This run uses the ASAP7 PDK with modified .lib files. The gates' delay, capacitance and power values were changed, so the results differ from those of the original ASAP7. The other PDK files (.lef, .gds, wire RC) are unchanged.

**src/rtl/conv_pkg.sv**
```systemverilog
// Shared constants and FSM state encoding for the Conv column sequencer.
package conv_pkg;

  localparam int BIT_LEN    = 8;
  localparam int NB_ADDRESS = 10;
  localparam int BRAM_LAT   = 1;
  localparam int CONV_LAT   = 2;

  localparam int KER_COLS = 3;
  localparam int WIN_COLS = 3;

  typedef enum logic [1:0] {
    S_IDLE  = 2'd0,
    S_KER   = 2'd1,
    S_IMG   = 2'd2,
    S_DRAIN = 2'd3
  } state_t;

endpackage

```
**src/rtl/tag_delay_line.sv**
```systemverilog
// Fixed-depth shift register carrying a {valid, tag} pair per stage; the tag is
// only kept alongside a valid bit so a stray tag can never fire on its own.
module tag_delay_line #(
  parameter int DEPTH = 1
) (
  input  logic i_clk,
  input  logic i_reset,
  input  logic i_valid,
  input  logic i_tag,
  output logic o_valid,
  output logic o_tag,
  output logic o_any_head
);

  logic [DEPTH-1:0] r_valid;
  logic [DEPTH-1:0] r_tag;

  always_ff @(posedge i_clk) begin
    if (!i_reset) begin
      r_valid <= '0;
      r_tag   <= '0;
    end else begin
      r_valid[0] <= i_valid;
      r_tag[0]   <= i_valid & i_tag;
      for (int i = 1; i < DEPTH; i++) begin
        r_valid[i] <= r_valid[i-1];
        r_tag[i]   <= r_tag[i-1];
      end
    end
  end

  assign o_valid    = r_valid[DEPTH-1];
  assign o_tag      = r_tag[DEPTH-1];
  // Occupancy of every stage except the output one.
  assign o_any_head = |(r_valid & ~(DEPTH'(1) << (DEPTH - 1)));

endmodule

```
**src/rtl/conv_seq_ctrl.sv**
```systemverilog
// Conv sequencer: loads a 3-column kernel, then streams BRAM image columns and
// writes Conv results back to bank 0. Optional stall input under CONV_SEQ_PAUSE_EN.
module conv_seq_ctrl #(
  parameter int NB_ADDRESS = 10,
  parameter int BRAM_LAT   = 1,
  parameter int CONV_LAT   = 2
) (
  input  logic                  CLK100MHZ,
  input  logic                  i_reset,
  input  logic                  i_start,
  input  logic [NB_ADDRESS:0]   i_ncols,
  input  logic                  i_ker_valid,
`ifdef CONV_SEQ_PAUSE_EN
  input  logic                  i_pause,
`endif
  output logic                  o_ker_ready,
  output logic                  o_sel_ki,
  output logic                  o_valid,
  output logic [NB_ADDRESS-1:0] o_read_addr,
  output logic [NB_ADDRESS-1:0] o_write_addr,
  output logic                  o_wr_enable,
  output logic                  o_busy,
  output logic                  o_done,
  output logic                  o_err
);

  import conv_pkg::*;

  localparam int NCW = NB_ADDRESS + 1;
  localparam logic [NCW-1:0] NCOLS_MAX = NCW'(1) << NB_ADDRESS;

  state_t                r_state;
  logic [NCW-1:0]        r_ncols;
  logic [1:0]            r_ker_cnt;
  logic [NB_ADDRESS-1:0] r_read_addr;
  logic [NB_ADDRESS-1:0] r_write_addr;
  logic                  r_sel_ki;
  logic                  r_done;
  logic                  r_err;

  logic                  w_pause;
  logic                  w_ker_ready;
  logic                  w_ker_beat;
  logic                  w_issue;
  logic                  w_issue_tag;
  logic                  w_last;
  logic [NB_ADDRESS-1:0] w_last_addr;
  logic [NCW-1:0]        w_ncols_clamped;
  logic                  w_img_valid;
  logic                  w_img_tag;
  logic                  w_rd_head;
  logic                  w_conv_valid;
  logic                  w_conv_tag;
  logic                  w_wr_head;
  logic                  w_drain_done;

`ifdef CONV_SEQ_PAUSE_EN
  assign w_pause = i_pause;
`else
  assign w_pause = 1'b0;
`endif

  assign w_ncols_clamped = (i_ncols > NCOLS_MAX) ? NCOLS_MAX : i_ncols;
  assign w_last_addr     = NB_ADDRESS'(r_ncols - NCW'(1));

  // Handshake: a kernel column transfers on any cycle with i_ker_valid and o_ker_ready both high.
  assign w_ker_ready = (r_state == S_KER) & ~w_pause;
  assign w_ker_beat  = w_ker_ready & i_ker_valid;

  assign w_issue     = (r_state == S_IMG) & ~w_pause;
  assign w_issue_tag = (r_read_addr >= NB_ADDRESS'(WIN_COLS - 1));
  assign w_last      = (r_read_addr == w_last_addr);

  // Read-issue flag aligned to BRAM data, then window tag aligned to Conv output.
  tag_delay_line #(.DEPTH(BRAM_LAT)) u_rd_dly (
    .i_clk      (CLK100MHZ),
    .i_reset    (i_reset),
    .i_valid    (w_issue),
    .i_tag      (w_issue_tag),
    .o_valid    (w_img_valid),
    .o_tag      (w_img_tag),
    .o_any_head (w_rd_head)
  );

  tag_delay_line #(.DEPTH(CONV_LAT)) u_wr_dly (
    .i_clk      (CLK100MHZ),
    .i_reset    (i_reset),
    .i_valid    (w_img_valid),
    .i_tag      (w_img_tag),
    .o_valid    (w_conv_valid),
    .o_tag      (w_conv_tag),
    .o_any_head (w_wr_head)
  );

  // Done may fire while the final write is on the output stage, so o_done
  // lands the cycle right after the last o_wr_enable.
  assign w_drain_done = ~w_rd_head & ~w_img_valid & ~w_wr_head;

  always_ff @(posedge CLK100MHZ) begin
    if (!i_reset) begin
      r_state      <= S_IDLE;
      r_ncols      <= '0;
      r_ker_cnt    <= '0;
      r_read_addr  <= '0;
      r_write_addr <= '0;
      r_sel_ki     <= 1'b0;
      r_done       <= 1'b0;
      r_err        <= 1'b0;
    end else begin
      r_done <= 1'b0;
      if (o_wr_enable) r_write_addr <= r_write_addr + 1'b1;
      case (r_state)
        S_IDLE: begin
          if (i_start) begin
            r_ncols      <= w_ncols_clamped;
            r_err        <= 1'b0;
            r_ker_cnt    <= '0;
            r_read_addr  <= '0;
            r_write_addr <= '0;
            if (i_ncols < NCW'(WIN_COLS)) begin
              r_err  <= 1'b1;
              r_done <= 1'b1;
            end else begin
              r_state <= S_KER;
            end
          end
        end
        S_KER: begin
          if (w_ker_beat) begin
            if (r_ker_cnt == 2'(KER_COLS - 1)) begin
              r_ker_cnt <= '0;
              r_sel_ki  <= 1'b1;
              r_state   <= S_IMG;
            end else begin
              r_ker_cnt <= r_ker_cnt + 1'b1;
            end
          end
        end
        S_IMG: begin
          if (w_issue) begin
            if (w_last) r_state <= S_DRAIN;
            else        r_read_addr <= r_read_addr + 1'b1;
          end
        end
        S_DRAIN: begin
          if (w_drain_done) begin
            r_state  <= S_IDLE;
            r_sel_ki <= 1'b0;
            r_done   <= 1'b1;
          end
        end
        default: r_state <= S_IDLE;
      endcase
    end
  end

  assign o_ker_ready  = w_ker_ready;
  assign o_sel_ki     = r_sel_ki;
  assign o_valid      = w_ker_beat | w_img_valid;
  assign o_read_addr  = r_read_addr;
  assign o_write_addr = r_write_addr;
  assign o_wr_enable  = w_conv_valid & w_conv_tag;
  assign o_busy       = (r_state != S_IDLE);
  assign o_done       = r_done;
  assign o_err        = r_err;

endmodule

```
**config.mk**
```make
export PLATFORM = asap7
export DESIGN_NAME = conv_seq_ctrl
export DESIGN_NICKNAME = d
export VERILOG_FILES = /design/src/rtl/conv_pkg.sv /design/src/rtl/tag_delay_line.sv /design/src/rtl/conv_seq_ctrl.sv
export SDC_FILE = /design/constraint.sdc
export NUM_CORES = 1
export LEC_CHECK = 0
export BUFFER_PORTS_ARGS = -buffer_cell BUFx2_ASAP7_75t_R
export CAP_MARGIN = 20
export CORE_ASPECT_RATIO = 0.75
export CORE_UTILIZATION = 49
export CORNER = WC
export CTS_CLUSTER_DIAMETER = 25
export DETAILED_ROUTE_END_ITERATION = 12
export PLACE_DENSITY_LB_ADDON = 0.05
export SYNTH_ARGS = -nofsm -noshare
export SYNTH_HDL_FRONTEND = slang
export SYNTH_SLANG_ARGS = --single-unit
export TNS_END_PERCENT = 5
export WC_NLDM_LIB_FILES = /design/modified/asap7sc7p5t_AO_RVT_SS_nldm_211120.lib /design/modified/asap7sc7p5t_INVBUF_RVT_SS_nldm_220122.lib /design/modified/asap7sc7p5t_OA_RVT_SS_nldm_211120.lib /design/modified/asap7sc7p5t_SIMPLE_RVT_SS_nldm_211120.lib /design/modified/asap7sc7p5t_SEQ_RVT_SS_nldm_220123.lib
```
**constraint.sdc**
```tcl
# times in ps, capacitances in fF
create_clock -name CLK100MHZ -period 720 [get_ports CLK100MHZ]
set_input_delay 72 -clock CLK100MHZ [delete_from_list [all_inputs] [get_ports CLK100MHZ]]
set_output_delay 72 -clock CLK100MHZ [all_outputs]
set_load 5 [all_outputs]
```
**asap7_excerpts/config.mk**
```make
# Excerpt of asap7/config.mk
# The design's config.mk overrides what is set with ?=.
export DONT_USE_CELLS          = *x1p*_ASAP7* *xp*_ASAP7*
export DONT_USE_CELLS          += SDF* ICG*
export IO_PLACER_H             ?= M4
export IO_PLACER_V             ?= M5
export PLACE_DENSITY ?= 0.60
export MIN_ROUTING_LAYER       ?= M2
export MIN_CLK_ROUTING_LAYER   ?= M4
export MAX_ROUTING_LAYER       ?= M7
```
**asap7_excerpts/tech.lef**
```lef
# Excerpt of asap7/lef/asap7_tech_1x_201209.lef
LAYER M1
  TYPE ROUTING ;
  DIRECTION VERTICAL ;
  PITCH 0.036 ;
  WIDTH 0.018 ;
END M1
LAYER M2
  TYPE ROUTING ;
  DIRECTION HORIZONTAL ;
  WIDTH 0.018 ;
  PITCH 0.045 0.036 ;
END M2
LAYER M3
  TYPE ROUTING ;
  DIRECTION VERTICAL ;
  PITCH 0.036 ;
  WIDTH 0.018 ;
END M3
LAYER M4
  TYPE ROUTING ;
  DIRECTION HORIZONTAL ;
  PITCH 0.048 ;
  WIDTH 0.024 ;
END M4
LAYER M5
  TYPE ROUTING ;
  DIRECTION VERTICAL ;
  PITCH 0.048 ;
  WIDTH 0.024 ;
END M5
LAYER M6
  TYPE ROUTING ;
  DIRECTION HORIZONTAL ;
  PITCH 0.064 ;
  WIDTH 0.032 ;
END M6
LAYER M7
  TYPE ROUTING ;
  DIRECTION VERTICAL ;
  PITCH 0.064 ;
  WIDTH 0.032 ;
  TYPE ROUTING ;
  DIRECTION VERTICAL ;
END M7
# Excerpt of asap7/lef/asap7sc7p5t_28_R_1x_220121a.lef
SITE asap7sc7p5t
  CLASS CORE ;
  SIZE 0.054 BY 0.270 ;
END asap7sc7p5t
```
**asap7_excerpts/setRC.tcl**
```tcl
# Excerpt of asap7/setRC.tcl
# Resistance in kohm and capacitance in fF, per um of wire. Final timing uses extracted values instead.
set_layer_rc -layer M2 -resistance 4.62311E-02 -capacitance 1.84542E-01
set_layer_rc -layer M3 -resistance 3.63251E-02 -capacitance 1.53955E-01
set_layer_rc -layer M4 -resistance 2.03083E-02 -capacitance 1.89434E-01
set_layer_rc -layer M5 -resistance 1.93005E-02 -capacitance 1.71593E-01
set_layer_rc -layer M6 -resistance 1.18619E-02 -capacitance 1.76146E-01
set_layer_rc -layer M7 -resistance 1.25311E-02 -capacitance 1.47030E-01
set_wire_rc -signal -resistance 3.23151E-02 -capacitance 1.73323E-01
set_wire_rc -clock -resistance 5.13971E-02 -capacitance 1.44549E-01
```
**asap7_excerpts/modified/cells.lib**
```liberty
/* modified .lib: these are not the original PDK's values */
/* Excerpt of the modified library that the flow read. Cells: for some kinds of gate, the type with
   the most total area after synthesis of the first run. Some cells of the worst setup path after
   layout of the first run are included. Delay tables are given for some arcs of that path, cut to
   the rows and columns near its slews and loads. Where several tables fit an arc's edges, the
   slowest sets its delay; tables that set no delay on this path are left out. Further tables are
   examples, with their first few index points only. Units and nominal conditions, the same in each
   file, are given once. Other cells, attributes and tables are omitted. */
/* /design/modified/asap7sc7p5t_AO_RVT_SS_nldm_211120.lib (modified) */
library (asap7sc7p5t_AO_RVT_SS_nldm_211120) {
  delay_model : table_lookup;
  capacitive_load_unit (1,ff);
  leakage_power_unit : "1pW";
  time_unit : "1ps";
  voltage_unit : "1V";
  nom_voltage : 0.63;
  lu_table_template (delay_template_7x7_x1) {
    variable_1 : input_net_transition;
    variable_2 : total_output_net_capacitance;
  }
  cell (AO32x1_ASAP7_75t_R) {
    area : 0.11664;
    leakage_power () {
      value : 1586.63;
    }
    pin (Y) {
      direction : output;
      function : "(A1 * A2 * A3) + (B1 * B2)";
      timing () {
        related_pin : "A1";
        timing_sense : positive_unate;
        timing_type : combinational;
        cell_rise (delay_template_7x7_x1) {
          index_1 ("5, 10, 20");
          index_2 ("0.72, 1.44");
          values ( \
            "31.7758, 37.551", \
            "33.1125, 38.9026", \
            "36.1181, 41.8964" \
          );
        }
      }
    }
    pin (A1) {
      direction : input;
      capacitance : 0.509006;
    }
    pin (A2) {
      direction : input;
      capacitance : 0.417311;
    }
    pin (A3) {
      direction : input;
      capacitance : 0.469958;
    }
    pin (B1) {
      direction : input;
      capacitance : 0.452777;
    }
    pin (B2) {
      direction : input;
      capacitance : 0.406672;
    }
  }
}
/* /design/modified/asap7sc7p5t_INVBUF_RVT_SS_nldm_220122.lib (modified) */
library (asap7sc7p5t_INVBUF_RVT_SS_nldm_211120) {
  lu_table_template (delay_template_7x7_x1) {
    variable_1 : input_net_transition;
    variable_2 : total_output_net_capacitance;
  }
  power_lut_template (power_template_7x7_x1) {
    variable_1 : input_transition_time;
    variable_2 : total_output_net_capacitance;
  }
  cell (BUFx2_ASAP7_75t_R) {
    area : 0.0729;
    leakage_power () {
      value : 1188.12;
    }
    pin (Y) {
      direction : output;
      function : "A";
    }
    pin (A) {
      direction : input;
      capacitance : 0.369745;
    }
  }
  cell (BUFx6f_ASAP7_75t_R) {
    area : 0.1458;
    pin (Y) {
      direction : output;
      function : "A";
      timing () {
        related_pin : "A";
        timing_sense : positive_unate;
        timing_type : combinational;
        cell_fall (delay_template_7x7_x1) {
          index_1 ("20, 40, 80");
          index_2 ("2.88, 5.76");
          values ( \
            "27.944, 31.2267", \
            "34.6181, 37.9233", \
            "44.4461, 47.9998" \
          );
        }
      }
    }
    pin (A) {
      direction : input;
      capacitance : 0.817045;
    }
  }
  cell (INVx1_ASAP7_75t_R) {
    area : 0.04374;
    leakage_power () {
      value : 516.225;
    }
    pin (Y) {
      direction : output;
      function : "!A";
      timing () {
        related_pin : "A";
        timing_sense : negative_unate;
        timing_type : combinational;
        cell_rise (delay_template_7x7_x1) {
          index_1 ("5, 10");
          index_2 ("0.72, 1.44, 2.88");
          values ( \
            "11.5258, 16.963, 27.6993", \
            "13.5784, 19.0531, 29.8017" \
          );
        }
      }
      internal_power () {
        related_pin : "A";
        rise_power (power_template_7x7_x1) {
          index_1 ("5, 10");
          index_2 ("0.72, 1.44, 2.88");
          values ( \
            "0.0891669, 0.0905434, 0.091522", \
            "0.086618, 0.08858, 0.0897335" \
          );
        }
      }
    }
    pin (A) {
      direction : input;
      capacitance : 0.434075;
    }
  }
}
/* /design/modified/asap7sc7p5t_OA_RVT_SS_nldm_211120.lib (modified) */
library (asap7sc7p5t_OA_RVT_SS_nldm_211120) {
  lu_table_template (delay_template_7x7_x1) {
    variable_1 : input_net_transition;
    variable_2 : total_output_net_capacitance;
  }
  cell (OA211x2_ASAP7_75t_R) {
    area : 0.11664;
    leakage_power () {
      value : 1436.62;
    }
    pin (Y) {
      direction : output;
      function : "(A1 * B * C) + (A2 * B * C)";
      timing () {
        related_pin : "B";
        timing_sense : positive_unate;
        timing_type : combinational;
        when : "(A1 * A2 * C)";
        cell_fall (delay_template_7x7_x1) {
          index_1 ("20, 40");
          index_2 ("1.44, 2.88");
          values ( \
            "88.6601, 98.2431", \
            "99.4777, 109.054" \
          );
        }
      }
    }
    pin (A1) {
      direction : input;
      capacitance : 0.466094;
    }
    pin (A2) {
      direction : input;
      capacitance : 0.495845;
    }
    pin (B) {
      direction : input;
      capacitance : 0.37589;
    }
    pin (C) {
      direction : input;
      capacitance : 0.386411;
    }
  }
}
/* /design/modified/asap7sc7p5t_SIMPLE_RVT_SS_nldm_211120.lib (modified) */
library (asap7sc7p5t_SIMPLE_RVT_SS_nldm_211120) {
  lu_table_template (delay_template_7x7_x1) {
    variable_1 : input_net_transition;
    variable_2 : total_output_net_capacitance;
  }
  power_lut_template (power_template_7x7_x1) {
    variable_1 : input_transition_time;
    variable_2 : total_output_net_capacitance;
  }
  cell (AND3x1_ASAP7_75t_R) {
    area : 0.08748;
    leakage_power () {
      value : 1613.35;
    }
    pin (Y) {
      direction : output;
      function : "(A * B * C)";
      internal_power () {
        related_pin : "C";
        rise_power (power_template_7x7_x1) {
          index_1 ("5, 10");
          index_2 ("0.72, 1.44, 2.88");
          values ( \
            "0.103387, 0.107229, 0.111179", \
            "0.10092, 0.104676, 0.108622" \
          );
        }
      }
    }
    pin (A) {
      direction : input;
      capacitance : 0.422474;
    }
    pin (B) {
      direction : input;
      capacitance : 0.393572;
    }
    pin (C) {
      direction : input;
      capacitance : 0.392964;
    }
  }
  cell (AND5x2_ASAP7_75t_R) {
    area : 0.2916;
    pin (Y) {
      direction : output;
      function : "(A * B * C * D * E)";
      timing () {
        related_pin : "D";
        timing_sense : positive_unate;
        timing_type : combinational;
        cell_rise (delay_template_7x7_x1) {
          index_1 ("40, 80, 160");
          index_2 ("5.76, 11.52");
          values ( \
            "130.199, 163.312", \
            "141.454, 174.59", \
            "157.735, 191.859" \
          );
        }
      }
    }
    pin (A) {
      direction : input;
      capacitance : 0.716727;
    }
    pin (B) {
      direction : input;
      capacitance : 0.681529;
    }
    pin (C) {
      direction : input;
      capacitance : 0.702483;
    }
    pin (D) {
      direction : input;
      capacitance : 0.679128;
    }
    pin (E) {
      direction : input;
      capacitance : 0.668414;
    }
  }
  cell (NAND2x1_ASAP7_75t_R) {
    area : 0.08748;
    leakage_power () {
      value : 1142.29;
    }
    pin (Y) {
      direction : output;
      function : "(!A) + (!B)";
      timing () {
        related_pin : "A";
        timing_sense : negative_unate;
        timing_type : combinational;
        cell_rise (delay_template_7x7_x1) {
          index_1 ("5, 10");
          index_2 ("0.72, 1.44, 2.88");
          values ( \
            "15.851, 20.8772, 30.7176", \
            "17.5921, 22.6614, 32.5428" \
          );
        }
      }
    }
    pin (A) {
      direction : input;
      capacitance : 0.804662;
    }
    pin (B) {
      direction : input;
      capacitance : 0.804266;
    }
  }
  cell (NOR2x1_ASAP7_75t_R) {
    area : 0.08748;
    leakage_power () {
      value : 1690.66;
    }
    pin (Y) {
      direction : output;
      function : "(!A * !B)";
      timing () {
        related_pin : "A";
        timing_sense : negative_unate;
        timing_type : combinational;
        cell_rise (delay_template_7x7_x1) {
          index_1 ("5, 10, 20");
          index_2 ("0.72, 1.44");
          values ( \
            "21.0565, 28.0781", \
            "23.521, 30.5947", \
            "27.7873, 34.9139" \
          );
        }
      }
    }
    pin (A) {
      direction : input;
      capacitance : 0.658143;
    }
    pin (B) {
      direction : input;
      capacitance : 0.668958;
    }
  }
  cell (OR3x1_ASAP7_75t_R) {
    area : 0.08748;
    leakage_power () {
      value : 1081.57;
    }
    pin (Y) {
      direction : output;
      function : "(A) + (B) + (C)";
    }
    pin (A) {
      direction : input;
      capacitance : 0.395409;
    }
    pin (B) {
      direction : input;
      capacitance : 0.36785;
    }
    pin (C) {
      direction : input;
      capacitance : 0.368225;
    }
  }
  cell (OR4x1_ASAP7_75t_R) {
    area : 0.10206;
    pin (Y) {
      direction : output;
      function : "(A) + (B) + (C) + (D)";
      timing () {
        related_pin : "D";
        timing_sense : positive_unate;
        timing_type : combinational;
        cell_fall (delay_template_7x7_x1) {
          index_1 ("10, 20");
          index_2 ("0.72, 1.44");
          values ( \
            "74.1249, 82.2013", \
            "76.4224, 84.5093" \
          );
        }
      }
    }
    pin (A) {
      direction : input;
      capacitance : 0.398871;
    }
    pin (B) {
      direction : input;
      capacitance : 0.367114;
    }
    pin (C) {
      direction : input;
      capacitance : 0.364214;
    }
    pin (D) {
      direction : input;
      capacitance : 0.377961;
    }
  }
  cell (XNOR2x2_ASAP7_75t_R) {
    area : 0.16038;
    leakage_power () {
      value : 2492.77;
    }
    pin (Y) {
      direction : output;
      function : "(A * B) + (!A * !B)";
      timing () {
        related_pin : "A";
        timing_sense : negative_unate;
        timing_type : combinational;
        when : "!B";
        cell_fall (delay_template_7x7_x1) {
          index_1 ("20, 40, 80");
          index_2 ("1.44, 2.88, 5.76");
          values ( \
            "59.319, 65.2239, 74.7512", \
            "65.8513, 71.7419, 81.2793", \
            "75.1915, 81.1199, 90.6599" \
          );
        }
      }
    }
    pin (A) {
      direction : input;
      capacitance : 0.685665;
    }
    pin (B) {
      direction : input;
      capacitance : 0.652681;
    }
  }
}
/* /design/modified/asap7sc7p5t_SEQ_RVT_SS_nldm_220123.lib (modified) */
library (asap7sc7p5t_SEQ_RVT_SS_nldm_220123) {
  lu_table_template (delay_template_7x7) {
    variable_1 : input_net_transition;
    variable_2 : total_output_net_capacitance;
  }
  power_lut_template (passive_power_template_7x1) {
    variable_1 : input_transition_time;
  }
  cell (DFFHQNx1_ASAP7_75t_R) {
    area : 0.2916;
    leakage_power () {
      value : 2518.59;
    }
    pin (QN) {
      direction : output;
      function : "IQN";
      timing () {
        related_pin : "CLK";
        timing_sense : non_unate;
        timing_type : rising_edge;
        cell_rise (delay_template_7x7) {
          index_1 ("40, 80");
          index_2 ("0.72, 1.44, 2.88, 5.76");
          values ( \
            "94.98, 103.908, 118.548, 143.249", \
            "107.067, 116.029, 130.673, 155.376" \
          );
        }
      }
    }
    pin (CLK) {
      direction : input;
      capacitance : 0.424306;
      internal_power () {
        when : "(!D * !QN)";
        fall_power (passive_power_template_7x1) {
          index_1 ("5, 10");
          values ( \
            "0.505458, 0.503103" \
          );
        }
      }
    }
    pin (D) {
      direction : input;
      capacitance : 0.49849;
    }
    ff (IQN,IQNN) {
      clocked_on : "CLK";
      next_state : "!D";
    }
  }
}
```
# results with the modified .lib
# --- Use of the excerpt's cells after synthesis of the first run ---
synth_cell_usage:
  columns: ["lib_cell", "count", "area_um2"]
  rows:
  - ["DFFHQNx1", 43, 12.539]
  - ["INVx1", 45, 1.968]
  - ["AND3x1", 22, 1.925]
  - ["BUFx2", 26, 1.895]
  - ["XNOR2x2", 11, 1.764]
  - ["AO32x1", 11, 1.283]
  - ["OR3x1", 14, 1.225]
  - ["NOR2x1", 13, 1.137]
  - ["OA211x2", 9, 1.050]
  - ["NAND2x1", 8, 0.700]
  - ["OR4x1", 6, 0.612]
  - ["AND5x2", 2, 0.583]
  - ["BUFx6f", 2, 0.292]
  - ["other types (23)", 98, 10.789]
  - ["all cells", 310, 37.762]

# --- Cell delays on the worst setup path of the routed design of the first run ---
# Loads are pin plus wire capacitance. Wire resistance can move a delay away from a plain table lookup.
layout_launch:
  path_kind: "reg-to-reg"
  launch_clock_arrival_ps: 74.9
layout_arcs:
  columns: ["lib_cell", "pins", "edge_in_out", "wire_delay_in_ps", "input_slew_ps", "fanout", "load_cap_fF", "cell_delay_ps"]
  rows:
  - ["DFFHQNx1", "CLK to QN", "rise to rise", 0.0, 58.4, 4, 2.44, 119.6]
  - ["AND5x2", "D to Y", "rise to rise", 0.1, 62.4, 4, 2.15, 115.7]
  - ["AND3x2", "C to Y", "rise to rise", 0.1, 49.5, 2, 2.05, 84.8]
  - ["XNOR2x2", "A to Y", "rise to fall", 0.1, 45.3, 1, 0.39, 62.8]
  - ["OR5x1", "E to Y", "fall to fall", 0.0, 14.5, 3, 2.22, 109.7]
  - ["BUFx6f", "A to Y", "fall to fall", 0.2, 55.0, 7, 4.40, 39.9]
  - ["OR4x1", "D to Y", "fall to fall", 0.2, 16.3, 1, 0.48, 72.9]
  - ["OA211x2", "B to Y", "fall to fall", 0.0, 25.7, 1, 0.56, 85.9]
layout_path_end:
  arrival_time_ps: 767.1
  t_required_ps: 793.2
  path_slack_ps: 26.1

# results with the modified .lib
==> out/metrics.yaml, run 1 <==
p_comb_share_pct: 16.9
ys_warn_count: 1
io_buffer_count: 41
syn_inst: 310
die_x_um: 12.1
cts.sinks: 43
arrival_ps: 767
drt_iter0_drc: 97
avgSynthCellArea_um2: 0.122
drcViolationCount: 0
hold_buffers: 0
clk_latency_ps: 76
grt_max_degree: 40
stdcell_count: 384
ys_ff_latch: 43
cp-end-kind: "flop"
syn2layout_area_growth_pct: 8.61
ys_top_cells_by_area: "DFFHQNx1 (33%), INVx1 (5.2%), AND3x1 (5.1%)"
clockRootBuffer: "BUFx2"
fin_crit_sh_pct: 96.4
ys_async_sr_fraction_pct: 0
worst_clock_skew_ps: 8.48
ys.flop_type: "DFFHQNx1"
core_area_um2: 73.6
fill_cells: 413
gp_congestion: 0.547
design.die.area_um2: 117
ant_nets: 0
swShare_pct: 23.0
routed_wl_um: 709
grt_pass1_vias: 2471
synth_most_common_cell: "INVx1"
die_h_um: 9.60
setup.worst_path.start_class: "flop"
powerDensity_nw_per_um2: 2660
grt-ovfl-total: 0
fp-row-count: 27
dp_hpwl_um: 538
worstPathMaxFanout: 7
cap_viol_max_count: 0
min_path_type: "input pin to flop"
antenna_cells: 0
wl_per_cell_um: 1.85
cts_tree: "built"
h-tree-depth: 2
status: "completed"
postCtsSetupBuffers: 0
dp.cells: 376
synth_area_leader_cell: "DFFHQNx1"
viasPerCell: 6.95
ys_seq_area_share_pct: 33.2
synthTopCellsByCount: "INVx1 (45), DFFHQNx1 (43), BUFx2 (26)"
critPathKind: "flop to flop"
grt_pass1_wl_mm: 1.14
syn_nets: 325
synth_area_um2: 37.8
initial_utilization_pct: 51.3
first_pass_iters: 4
clockPowerShare_pct: 24.6
synth_top_cell_area_share_pct: 33.2
clk_path_buf_depth: 2
peakVddDrop_v: 0.00102
fmax_mhz: 1440
rsz0062_at_grt: "false"
sequentialPowerShare_pct: 58.5
tns_ps: 0
post-route-min-period_ps: 694
ys_types: 36
p_int_mw: 0.0836
io_pins: 42
slew_viol_final: 0
setup_viol: 0
p_leak_nw: 466
worst_pin_slew_ps: 187
ctsResizeCount: 0
slew_headroom_pct: 41.5
finalNetCount: 344
power_switching_mw: 0.0252
grt_usage_pct: 7.54
worstPathRequired_ps: 793
drive_gt1_share_pct: 37.6
via_count: 2669
numCtsBuffers: 5
final_hold_viol_count: 0
clk_pin_slew_ps: 58
[cells in the final DEF, fill, tap and decap left out, types with 2 or more instances in the layout]
cell,n
AND4x2,2
AO32x1,11
XOR2x2,7
DFFHQNx1,43
NOR3x1,2
INVx1,45
OR5x1,4
AND2x2,10
AND5x1,4
OR2x2,7
AO21x1,13
OR3x1,14
OA33x2,2
AOI21x1,3
OA22x2,2
AOI211x1,4
BUFx2,46
NAND2x1,8
OA211x2,9
BUFx6f,7
OR4x1,6
AND5x2,2
OAI21x1,2
OA21x2,9
NOR2x1,13
AND4x1,10
AND3x1,22
XNOR2x2,11
INVx2,5
[layer usage]
metal | track usage (%) | routed length, um
M7 | 0 | 0
M6 | 0 | 0
M5 | 1.41 | 13
M4 | 2.59 | 56
M3 | 13.2 | 311
M2 | 19.4 | 328
[critical path, stage by stage, from the launching register on]
cell      delay (ps)
DFFHQNx1         120
AND5x2           116
AND3x2            85
XNOR2x2           63
OR5x1            110
BUFx6f            40
OR4x1             73
OA211x2           86
[stage by stage]
step	setup WS [ps]	cell area [um^2]	utilization, %	power (mW)	hold slack, ps
finish	26.1	41.0	55.7	0.109	13.2
global route	14.6	41.0	55.7	0.112	8.74
CTS	28.7	41.0	55.7	0.110	12.6
detailed placement	39.1	40.4	54.9	0.0849	91.8
global placement	44.9	40.4	54.9	0.0849	89.4
floorplan	30.2	37.8	-	0.0817	79.9
[sequential cells by signal (all words and copies together), names as in the netlist]
register	flops
o_done	1
o_err	1
o_read_addr	10
o_sel_ki	1
o_write_addr	10
r_ker_cnt	2
r_ncols	10
r_state	2
u_rd_dly.o_tag	1
u_rd_dly.o_valid	1
u_wr_dly.r_tag	2
u_wr_dly.r_valid	2
[logic make-up after synthesis]
logic type,synth area share [%]
xor+xnor,8.11
compound gates,17.4
simple gates,27.8
flops,33.2
buf+inv,13.6
[final timing paths]
path	end	cells past startpoint	start	slack, ps
setup / recovery	o_read_addr[0]	7	r_ncols[3]	26
hold / removal	r_ncols[5]	2	i_ncols[5]	13
setup reg to reg	o_read_addr[0]	7	r_ncols[3]	26
hold reg to reg	u_wr_dly.r_tag[1]	1	u_wr_dly.r_tag[0]	82
[power groups by stage]
stage	sequential, mW	combinational, mW	clock [mW]
2_1_floorplan	0.0663	0.0153	0
3_3_place_gp	0.0666	0.0183	0
3_5_place_dp	0.0666	0.0183	0
4_1_cts	0.0639	0.0184	0.0275
5_1_grt	0.0640	0.0191	0.0287
6_report	0.0639	0.0184	0.0269
[layout make-up]
class / count / area (um^2) / area share [%]
Tap cell: 54 / 1.57 / 3.84
Sequential cell: 43 / 12.5 / 30.6
Inverter: 49 / 2.20 / 5.37
Clock inverter: 3 / 0.219 / 0.533
Timing Repair Buffer: 48 / 4.01 / 9.78
Clock buffer: 5 / 0.365 / 0.889
Multi-Input combinational cell: 182 / 20.1 / 49.0
Power figures use the tool's default switching activity.
==> inputs of run 2 (changes only) <==
SYNTH_HIERARCHICAL = 1   (was not set)
SYNTH_MINIMUM_KEEP_SIZE = 0   (was not set)
# results with the modified .lib
==> out/metrics.yaml, run 2 <==
status: "completed"
worstPathCellList: "AND5x2 > AND4x2 > AO211x2 > AND5x2 > AND3x1 > OA31x2"
tns_ps: 0
ys_ff_latch: 43
slew_viol_final: 0
clk_path_buf_depth: 2
cts.sinks: 43
syn_inst: 332
syn_nets: 347
critPathKind: "flop to flop"
die_x_um: 12.5
worstPathMaxFanout: 11
timing.hold.ws_ps: 13.4
slowest_stage: "DFFHQNx1"
wl_m4_um: 77
setup.worst_path.start_class: "flop"
fp-row-count: 28
route.m3.wl_um: 323
numCtsBuffers: 5
cap_viol_max_count: 0
worst_pin_slew_ps: 143
cts_tree: "built"
synth_most_common_cell: "INVx1"
ys_warn_count: 34
ys.flop_type: "DFFHQNx1"
peakVddDrop_v: 0.00101
rsz0062_at_grt: "false"
hold_buffers: 0
worst_clock_skew_ps: 8.54
grt_pass1_vias: 2602
ys_top_cells_by_area: "DFFHQNx1 (31%), AND3x1 (6.3%), INVx1 (4.8%)"
clk_pin_slew_ps: 57
fmax_mhz: 1460
postCtsSetupBuffers: 0
final_common_cell: "BUFx2"
p_leak_nw: 514
arrival_ps: 734
powerDensity_nw_per_um2: 2560
dp_hpwl_um: 583
post-route-min-period_ps: 684
setup_viol: 0
drt-m2-wl_um: 330
gp_congestion: 0.553
final_cell_mix: "BUFx2 (46), INVx1 (44), DFFHQNx1 (43)"
fin_crit_sh_pct: 95.0
io_pins: 42
first_pass_iters: 3
grt_max_degree: 38
antenna_cells: 0
finalNetCount: 371
clk_latency_ps: 76
synth_area_leader_cell: "DFFHQNx1"
cp-end-kind: "flop"
ant_nets: 0
max_stage_delay_ps: 123
synth_area_um2: 40.2
worstPathRequired_ps: 770
ys_async_sr_fraction_pct: 0
slew_headroom_pct: 55.4
routed_wl_um: 755
grt_pass1_wl_mm: 1.24
design.die.area_um2: 123
drive_gt1_share_pct: 37.5
place_ws_ps: 32.7
avgSynthCellArea_um2: 0.121
synthTopCellsByCount: "INVx1 (44), DFFHQNx1 (43), AND3x1 (29)"
grt_usage_pct: 7.74
ys_types: 38
drcViolationCount: 0
via_count: 2870
io_buffer_count: 41
fin_ws_ps: 36.0
crit_path_frequent_cell: "AND5x2"
critPathBufInv: 0
ys_seq_area_share_pct: 31.2
viasPerCell: 6.95
drt_iter0_drc: 61
wl_per_cell_um: 1.83
clockRootBuffer: "BUFx2"
crit_family: "simple AND/OR/NAND/NOR gates"
core_area_um2: 78.8
min_path_type: "input pin to flop"
syn2layout_area_growth_pct: 9.51
initial_utilization_pct: 51.0
grt-ovfl-total: 0
synth_top_cell_area_share_pct: 31.2
die_h_um: 9.84
h-tree-depth: 2
final_util_pct: 55.8
finalPower_mw: 0.113
final_hold_viol_count: 0
run 2: cell type report:
| class | count | area [um^2] |
|---|---|---|
| timing repair buffer | 51 | 4.45 |
| multi-input combinational | 204 | 22.4 |
| clock inverter | 2 | 0.175 |
| inverter | 50 | 2.27 |
| fill | 455 | 34.8 |
| sequential | 43 | 12.5 |
| tap | 56 | 1.63 |
| clock buffer | 6 | 0.481 |
| tie | 1 | 0.0437 |
run 2: worst paths after layout:
check | endpoint | startpoint | slack (ps) | depth (start not counted)
max | o_read_addr[7] | r_ncols[3] | 36 | 6
min | r_ncols[6] | i_ncols[6] | 13 | 2
max reg2reg | o_read_addr[7] | r_ncols[3] | 36 | 6
min reg2reg | u_wr_dly/r_tag[0] | u_rd_dly/o_tag | 108 | 2
run 2: cell families (layout without fill, tap and decap cells):
logic type / after synthesis / after routing / synth area share [%]
and+or+nand+nor: 119 / 119 / 28.5
buffers and inverters: 84 / 109 / 12.9
AOI/OAI and AO/OA: 74 / 74 / 22.9
DFF: 43 / 43 / 31.2
xor gates and xnor gates: 11 / 11 / 4.39
other: 1 / 1 / 0.109
run 2: routing by layer:
metal	vias to the layer above	track usage, %	part of all wire (%)
M5	0	1.83	3.0
M3	156	13.2	43
M6	0	0	0
M2	1501	20.4	44
M4	34	2.59	10
M1	1179	-	-
M7	-	0	0
run 2: report_power, final:
part	switching, mW	total [mW]	internal [mW]
Combinational	0.00818	0.0184	0.00976
Clock	0.0175	0.0304	0.0130
Sequential	0.000808	0.0639	0.0630
Total	0.0265	0.113	0.0857
run 2: what timing repair did:
item                                   in CTS  in global routing
endpoints found under the hold margin       0                  0
resized for setup                           0                  0
setup endpoints to repair                   0                  1
run 2: worst register-to-register path, stage by stage (launching register included):
cell      delay (ps)
DFFHQNx1         123
AND5x2           114
AND4x2           100
AO211x2           43
AND5x2           113
AND3x1            98
OA31x2            69
run 2: metrics by stage:
step	cell area (um^2)	std cells
floorplan	40.2	332
global placement	43.3	405
detailed placement	43.3	405
CTS	44.0	413
global route	44.0	413
finish	44.0	413
==> inputs of run 3 (changes only) <==
CORE_UTILIZATION = 45   (was 49)
# results with the modified .lib
==> out/metrics.yaml, run 3 (synthesis results as in run 2) <==
grt-ovfl-total: 0
slowest_stage: "AND5x2"
setup_viol: 0
clk_latency_ps: 77
design.die.area_um2: 131
final_hold_viol_count: 0
postCtsSetupBuffers: 0
worstHoldPathCells: 2
routed_wl_um: 788
worstPathRequired_ps: 774
final_cell_mix: "INVx1 (44), DFFHQNx1 (43), BUFx2 (41)"
ant_nets: 0
tns_ps: 0
cp-end-kind: "flop"
powerDensity_nw_per_um2: 2700
hold_buffers: 0
die_h_um: 10.2
initial_utilization_pct: 45.7
crit_family: "simple AND/OR/NAND/NOR gates"
fmax_mhz: 1440
min_from: "i_ncols[5]"
fp-row-count: 30
reg2reg_slack_ps: 24
drcViolationCount: 0
peakVddDrop_v: 0.00113
wl_m4_um: 66
syn2layout_area_growth_pct: 10.2
io_pins: 42
p_leak_nw: 516
core_area_um2: 87.9
worst_clock_skew_ps: 4.91
fin_crit_sh_pct: 96.7
drt_iter0_drc: 91
clockRootBuffer: "BUFx4"
r2r-end: "o_read_addr[7]"
slew_headroom_pct: 56.3
critPathBufInv: 0
antenna_cells: 0
setup.worst_path.start_class: "flop"
worstPathMaxFanout: 11
worstHoldEndpoint: "r_ncols[5]"
status: "completed"
cp.depth: 6
critPathKind: "flop to flop"
fill_cells: 483
rsz0062_at_grt: "false"
h-tree-depth: 2
slew_viol_final: 0
finalNetCount: 371
final_util_pct: 50.3
grt_pass1_vias: 2692
via_count: 2959
ff2ff_path_depth: 6
grt_max_degree: 38
clk_path_buf_depth: 2
numCtsBuffers: 5
drive_gt1_share_pct: 37.5
clk_pin_slew_ps: 38
gp_congestion: 0.517
cap_viol_max_count: 0
final_common_cell: "INVx1"
cts_tree: "built"
r2r-start: "r_ncols[3]"
crit_path_frequent_cell: "AND5x2"
viasPerCell: 7.10
top_layer: "M5"
grt_usage_pct: 7.44
post-route-min-period_ps: 696
wl_per_cell_um: 1.89
dp_hpwl_um: 589
worstPathCellList: "AND5x2 > AND4x2 > AO211x2 > AND5x2 > AND3x1 > OA31x2"
max_stage_delay_ps: 134
grt_pass1_wl_mm: 1.24
min_path_type: "input pin to flop"
die_x_um: 12.9
ctsResizeCount: 0
io_buffer_count: 41
route.m3.wl_um: 344
cts.sinks: 43
worst_pin_slew_ps: 140
arrival_ps: 750
first_pass_iters: 2
drt-m2-wl_um: 353
## run 3: cell types whose count changed in the layout (fill, tap and decap cells not counted)
cell   previous run  this run
INVx4             0         2
BUFx2            46        41
INVx3             1         0
INVx5             1         0
BUFx4             0         5
## run 3: layer usage
metal  vias up  GRT usage [%]
M7           -              0
M3         158           13.7
M5           0           1.73
M1        1179              -
M2        1589           18.4
M6           0              0
M4          33           2.57
## run 3: how the worst max path moves through the flow
stage | start | to | slack, ps
6_report | r_ncols[3] | o_read_addr[7] | 24
5_1_grt | r_ncols[3] | o_read_addr[7] | 9
4_1_cts | r_ncols[3] | o_read_addr[7] | 30
3_5_place_dp | r_ncols[3] | o_read_addr[7] | 31
3_3_place_gp | r_ncols[3] | o_read_addr[7] | 40
2_1_floorplan | r_ncols[3] | o_read_addr[6] | 54
## run 3: final cells by class
type,instances,area (um^2),area share (%)
multi-input cells,204,22.4,50.6
flip-flops and latches,43,12.5,28.3
repair buffers,51,4.45,10.0
inverters,50,2.27,5.14
well taps,60,1.75,3.95
clock buffers,6,0.627,1.42
clock inverters,2,0.175,0.395
tie cells,1,0.0437,0.0988
## run 3: power by group
group	switching, mW	internal [mW]	leakage, nW	total [mW]
Sequential	0.000790	0.0631	87.3	0.0640
Clock	0.0179	0.0191	8.60	0.0370
Combinational	0.00826	0.00976	420	0.0184
Total	0.0270	0.0919	516	0.119
## run 3: per-stage QoR
step	hold slack [ps]	setup slack (ps)	cell area, um^2	power [mW]	cells
global route	14.9	9.46	44.3	0.122	417
CTS	15.4	29.7	44.3	0.120	417
finish	16.4	23.7	44.3	0.119	417
floorplan	79.9	54.1	40.2	0.0818	332
detailed placement	107	31.0	43.4	0.0849	409
global placement	106	39.5	43.4	0.0849	409
